[config.mk]
export PLATFORM = asap7
export DESIGN_NAME = risc_v_trace_buffer
export DESIGN_NICKNAME = d
export VERILOG_FILES = /design/src/rtl/risc_v_trace_buffer_pkg.sv /design/src/rtl/risc_v_trace_buffer_trace_ram.sv /design/src/rtl/risc_v_trace_buffer.sv
export SDC_FILE = /design/constraint.sdc
export NUM_CORES = 2
export LEC_CHECK = 0
export BUFFER_PORTS_ARGS = -buffer_cell BUFx4_ASAP7_75t_R
export CORE_UTILIZATION = 59
export CORNER = BC
export DETAILED_ROUTE_END_ITERATION = 8
export PLACE_DENSITY = 0.8
export SLEW_MARGIN = 20
export SYNTH_ARGS = -nofsm -noshare
export SYNTH_HDL_FRONTEND = slang
export SYNTH_HIERARCHICAL = 1
export SYNTH_MINIMUM_KEEP_SIZE = 0
export SYNTH_SLANG_ARGS = --single-unit
[constraint.sdc]
# times in ps, capacitances in fF
create_clock -name clk -period 810 [get_ports clk]
set_clock_uncertainty 15 [all_clocks]
set_input_delay 40.5 -clock clk [delete_from_list [all_inputs] [get_ports clk]]
set_output_delay 40.5 -clock clk [all_outputs]
set_load 5 [all_outputs]
[src/rtl/risc_v_trace_buffer_pkg.sv]
// Shared types for the RISC-V probe trace buffer: capture FSM state encodings.
package risc_v_trace_buffer_pkg;

  typedef enum logic [1:0] {
    TB_IDLE  = 2'd0,
    TB_ARMED = 2'd1,
    TB_POST  = 2'd2,
    TB_DONE  = 2'd3
  } tb_state_e;

endpackage

[src/rtl/risc_v_trace_buffer_trace_ram.sv]
// Trace storage: DEPTH x W, one synchronous write port, one asynchronous read port, no reset.
module risc_v_trace_buffer_trace_ram #(
  parameter int W     = 32,
  parameter int DEPTH = 16,
  localparam int AW   = $clog2(DEPTH)
) (
  input  logic          clk,
  input  logic          we,
  input  logic [AW-1:0] waddr,
  input  logic [W-1:0]  wdata,
  input  logic [AW-1:0] raddr,
  output logic [W-1:0]  rdata
);

  logic [W-1:0] mem [DEPTH];

  always_ff @(posedge clk) begin
    if (we) mem[waddr] <= wdata;
  end

  assign rdata = mem[raddr];

endmodule

[src/rtl/risc_v_trace_buffer.sv]
// Probe trace buffer: circular capture of CH probe words, stops POST_TRIG samples after a
// trigger, then streams the buffer out oldest-first over valid/ready.
//  state    | meaning
//  TB_IDLE  | waiting for arm, storage untouched
//  TB_ARMED | writing every en sample, waiting for a qualified trigger
//  TB_POST  | writing the post-trigger samples
//  TB_DONE  | streaming the captured samples out
module risc_v_trace_buffer
  import risc_v_trace_buffer_pkg::*;
#(
  parameter int DATA_W    = 32,
  parameter int CH        = 4,
  parameter int DEPTH     = 16,
  parameter int POST_TRIG = 8,
  localparam int SW_W     = CH * DATA_W,
  localparam int AW       = $clog2(DEPTH)
) (
  input  logic            clk,
  input  logic            rst,
  input  logic            clr,
  input  logic            arm,
  input  logic            en,
  input  logic            trig_in,
  input  logic [SW_W-1:0] probe,
  output logic            rd_valid,
  input  logic            rd_ready,
  output logic [SW_W-1:0] rd_data,
  output logic            rd_last,
  output logic [1:0]      state,
  output logic [AW:0]     count,
  output logic [AW-1:0]   trig_idx
);

  localparam logic [AW:0]   DEPTH_C   = (AW+1)'(DEPTH);
  localparam logic [AW:0]   CNT_ONE   = (AW+1)'(1);
  localparam logic [AW:0]   TRIG_OFS  = (AW+1)'(POST_TRIG + 1);
  localparam logic [AW-1:0] PTR_ONE   = AW'(1);
  localparam logic [AW-1:0] POST_INIT = AW'(POST_TRIG);

  tb_state_e     state_q;
  logic [AW-1:0] wr_ptr, rd_ptr, post_q, trig_idx_q, wr_ptr_inc;
  logic [AW:0]   count_q, remaining, count_inc;
  logic          we, done_hit;

  assign we         = (state_q == TB_ARMED || state_q == TB_POST) && en && !clr;
  assign wr_ptr_inc = wr_ptr + PTR_ONE;
  assign count_inc  = (count_q == DEPTH_C) ? count_q : count_q + CNT_ONE;
  // The write that completes the capture: trigger itself when there is no post window.
  assign done_hit   = (state_q == TB_ARMED && trig_in && POST_TRIG == 0) ||
                      (state_q == TB_POST && post_q == PTR_ONE);

  assign rd_valid = (state_q == TB_DONE) && (remaining != '0);
  assign rd_last  = rd_valid && (remaining == CNT_ONE);
  assign state    = state_q;
  assign count    = count_q;
  assign trig_idx = trig_idx_q;

  always_ff @(posedge clk or posedge rst) begin
    if (rst) begin
      state_q    <= TB_IDLE;
      wr_ptr     <= '0;
      rd_ptr     <= '0;
      count_q    <= '0;
      post_q     <= '0;
      remaining  <= '0;
      trig_idx_q <= '0;
    end else if (clr) begin
      state_q   <= TB_IDLE;
      remaining <= '0;
    end else begin
      case (state_q)
        TB_IDLE: begin
          if (arm) begin
            state_q <= TB_ARMED;
            wr_ptr  <= '0;
            count_q <= '0;
          end
        end
        TB_ARMED, TB_POST: begin
          if (en) begin
            wr_ptr  <= wr_ptr_inc;
            count_q <= count_inc;
            if (done_hit) begin
              state_q    <= TB_DONE;
              rd_ptr     <= (count_inc == DEPTH_C) ? wr_ptr_inc : '0;
              remaining  <= count_inc;
              trig_idx_q <= AW'(count_inc - TRIG_OFS);
            end else if (state_q == TB_ARMED && trig_in) begin
              state_q <= TB_POST;
              post_q  <= POST_INIT;
            end else if (state_q == TB_POST) begin
              post_q <= post_q - PTR_ONE;
            end
          end
        end
        TB_DONE: begin
          if (rd_valid && rd_ready) begin
            rd_ptr    <= rd_ptr + PTR_ONE;
            remaining <= remaining - CNT_ONE;
            if (rd_last) state_q <= TB_IDLE;
          end
        end
        default: state_q <= TB_IDLE;
      endcase
    end
  end

  risc_v_trace_buffer_trace_ram #(
    .W     (SW_W),
    .DEPTH (DEPTH)
  ) u_trace_ram (
    .clk   (clk),
    .we    (we),
    .waddr (wr_ptr),
    .wdata (probe),
    .raddr (rd_ptr),
    .rdata (rd_data)
  );

endmodule

==> results.py <==
metrics = {
    "floorplanning": {
        "rows": 178,
        "fp.dieH_um": 50.2,
        "start_util": 0.592,
        "core_area_um2": 2310,
        "die_area_um2": 2520,
        "die_w_um": 50.2,
        "ios": 276,
    },
    "hold_path": {
        "hold_path_end": "u_trace_ram/mem[7][31]",
        "hold_path_depth": 5,
        "hp-start": "probe[31]",
        "hp-class": "input port to register",
    },
    "synthesis": {
        "netlist.area_leader.share": 0.436,
        "ys_top_cells_by_area": "DFFHQNx1 44%, AO21x1 14%, NOR2x1 13%",
        "netlist_instances": 10700,
        "synth-seq-cells": 2076,
        "yosysTopAreaCell": "DFFHQNx1",
        "synth.cell_area_um2": 1370,
        "ys_warn_count": 33,
        "yosysSeqAreaShare": 0.444,
        "avgSynthCellArea_um2": 0.127,
        "ys_types": 44,
    },
    "sta": {
        "max_freq_mhz": 1380,
        "setup_tns_ps": 0,
        "maxSlewHeadroom": -0.0477,
        "setup_viol": 0,
        "worst_slew_pin_slew_ps": 335,
        "timing.final.crit_share": 0.893,
        "whs_ps": 16.8,
        "period_minus_slack_ps": 724,
        "final_hold_viol_count": 0,
        "rsz0062_at_grt": "false",
        "slew_violations": 60,
    },
    "worst_setup_path": {
        "endpoint_kind": "primary output",
        "worstSetupPathType": "register to primary output",
        "slowest_stage": "OA211x2",
        "rrSetupSlack_ps": 319,
        "cp.required_ps": 755,
        "cpPeakStageDelay_ps": 82,
        "r2r-start": "state[0]",
        "path_delay_family": "buffers and inverters",
        "r2r-end": "u_trace_ram/mem[12][91]",
        "startpoint_type": "register",
        "path_cells": "INVx3 -> INVx6 -> BUFx6f -> OA211x2 -> OA33x2 -> AND3x1 -> BUFx4",
        "cp_num_buf_inv": 4,
        "worstPathArrival_ps": 668,
        "path_max_fanout": 95,
        "reg2reg_depth": 11,
    },
    "clock_network": {
        "clock_sinks": 2076,
        "cts-buffers-inserted": 104,
        "clk_latency_ps": 85,
        "cts-root-buf": "BUFx16f",
        "cts_hold_buf": 647,
        "clk_path_buf_depth": 3,
        "cts_htree_levels": 3,
        "path_clk_slew_ps": 18,
        "post_cts.repair.setup_buffers": 0,
        "ctsResizeCount": 0,
        "cts_tree": "done",
    },
    "route": {
        "antenna_left": 0,
        "wl_mm": 30.7,
        "drc": 0,
        "viasPerCell": 8.23,
        "num_vias": 94400,
        "drt-initial-drc-count": 2901,
        "wl_per_cell_um": 2.68,
        "drtPass1Iterations": 7,
    },
    "global_route": {
        "grt_pass1_wl_mm": 46.1,
        "first_global_vias": 84400,
        "grt_usage": 0.142,
        "grt_max_degree": 143,
        "grt.overflow.total": 0,
    },
    "pwr": {
        "p_comb_frac": 0.219,
        "powerDensity_nw_per_um2": 7850,
        "clock_power_share": 0.312,
        "seq_power_share": 0.468,
        "switching_share": 0.256,
        "p_int_mw": 8.52,
        "max-vdd-ir-drop_mv": 6.31,
        "power_mw": 11.4,
        "cellLeakagePower_nw": 988,
        "power_switching_mw": 2.93,
    },
    "placed_design": {
        "place.gp.congestion": 0.562,
        "dpl.cell_count": 10600,
        "hpwl_mm": 16.5,
        "portBuffers": 275,
    },
    "layout": {
        "final_cell_mix": "2145 x AO21x1, 2057 x NOR2x1, 2048 x DFFHQNx1",
        "final_common_cell": "AO21x1",
        "final_cells": 11500,
        "drive_gt1_frac": 0.225,
        "area_delta_synth_final_pct": 6.52,
        "diodes": 0,
        "num-nets-final": 11100,
    },
    "run_status": {
        "status": "finished, violations left",
        "violations": "max-slew violations",
    },
    "job": {
        "maxCapViolations": 0,
    },
}
==> cell families (layout without fill, tap and decap cells) <==
group                     Yosys count  after routing  synth area share
and+or+nand+nor                  3567           3567             0.230
AOI/OAI and AO/OA                3291           3291             0.240
DFF                              2076           2076             0.444
buffers and inverters            1802           2052            0.0846
xor gates and xnor gates            8              8          0.000938
other                               1             28         0.0000320
==> registers in the layout (all words and copies together) (netlist names) <==
register         count
count                5
u_trace_ram/mem   2048
post_q               4
remaining            5
wr_ptr               4
state                2
trig_idx             4
rd_ptr               4
==> cell usage after synthesis <==
library cell and instances:
AND4x1 5, AO33x2 51, XNOR2x2 5, OR2x2 88, OA33x2 80, BUFx12f 2, BUFx2 739, XOR2x2 3
AOI211x1 56, BUFx4f 55, NOR2x2 1, DFFHQNx1 2048, OR5x1 22, AO21x1 2145, NOR2x1 2057, TIEHIx1 1
OR4x1 107, OAI21x1 34, AND3x2 2, OA211x2 839, NAND2x1 1004, OAI22x1 3, AND2x4 4, OA31x2 4
AND2x2 94, INVx2 2, BUFx3 138, AND4x2 1, DFFASRHQNx1 28, AOI21x1 4, AND5x1 3, AO32x1 9
AO221x1 8, OA21x2 52, BUFx6f 46, INVx1 817, AND3x1 83, OR2x6 1, AO22x1 5, NOR3x1 1
INVx4 2, OA222x2 1, INVx3 1, OR3x1 94
==> how the worst max path moves through the flow <==
stage / to / depth (start not counted) / start / slack, ps
2_1_floorplan: u_trace_ram/mem[14][100] / 11 / state[0] / 521
3_3_place_gp: rd_data[68] / 7 / rd_ptr[0] / 305
3_5_place_dp: rd_data[60] / 7 / rd_ptr[0] / 299
4_1_cts: rd_data[60] / 7 / rd_ptr[0] / 192
5_1_grt: rd_data[65] / 7 / rd_ptr[0] / 128
6_report: rd_data[74] / 7 / rd_ptr[0] / 86
==> metal layers <==
metal | share of wire | up-vias | GRT usage | wire, um
M3 | 0.48 | 6613 | 0.293 | 14800
M6 | 0 | 0 | 0 | 0
M2 | 0.37 | 51400 | 0.350 | 11200
M7 | 0 | - | 0 | 0
M4 | 0.13 | 438 | 0.0285 | 4070
M1 | - | 36000 | - | -
M5 | 0.018 | 0 | 0.0197 | 561
==> power by group through the flow <==
stage	clock, mW	combinational, mW	sequential [mW]
2_1_floorplan	0	1.96	5.46
3_3_place_gp	0	2.35	5.49
3_5_place_dp	0	2.37	5.50
4_1_cts	3.57	2.50	5.37
5_1_grt	3.67	2.61	5.39
6_report	3.57	2.51	5.36
==> worst register-to-register path, delay by kind of cell, from the launching register on <==
kind | cells | stage delay, ps
buf+inv | 5 | 197
simple gates | 4 | 129
compound gates | 2 | 66
flops | 1 | 78
==> stage by stage <==
stage	worst slack, ps	instance area (um2)	utilization
after detailed placement	299	1340	0.581
after CTS	192	1450	0.628
after floorplan	521	1370	-
final	86.3	1460	0.630
after global routing	128	1460	0.630
after global placement	305	1340	0.581
==> cell type report <==
type	count	area, um2
Timing Repair Buffer	1037	91.4
Fill cell	11000	855
Multi-Input combinational cell	6866	646
Clock inverter	26	3.03
Sequential cell	2076	608
Inverter	822	36.3
Clock buffer	167	58.4
Tie cell	28	1.22
Tap cell	446	13.0
(Power assumes the default switching activity.)
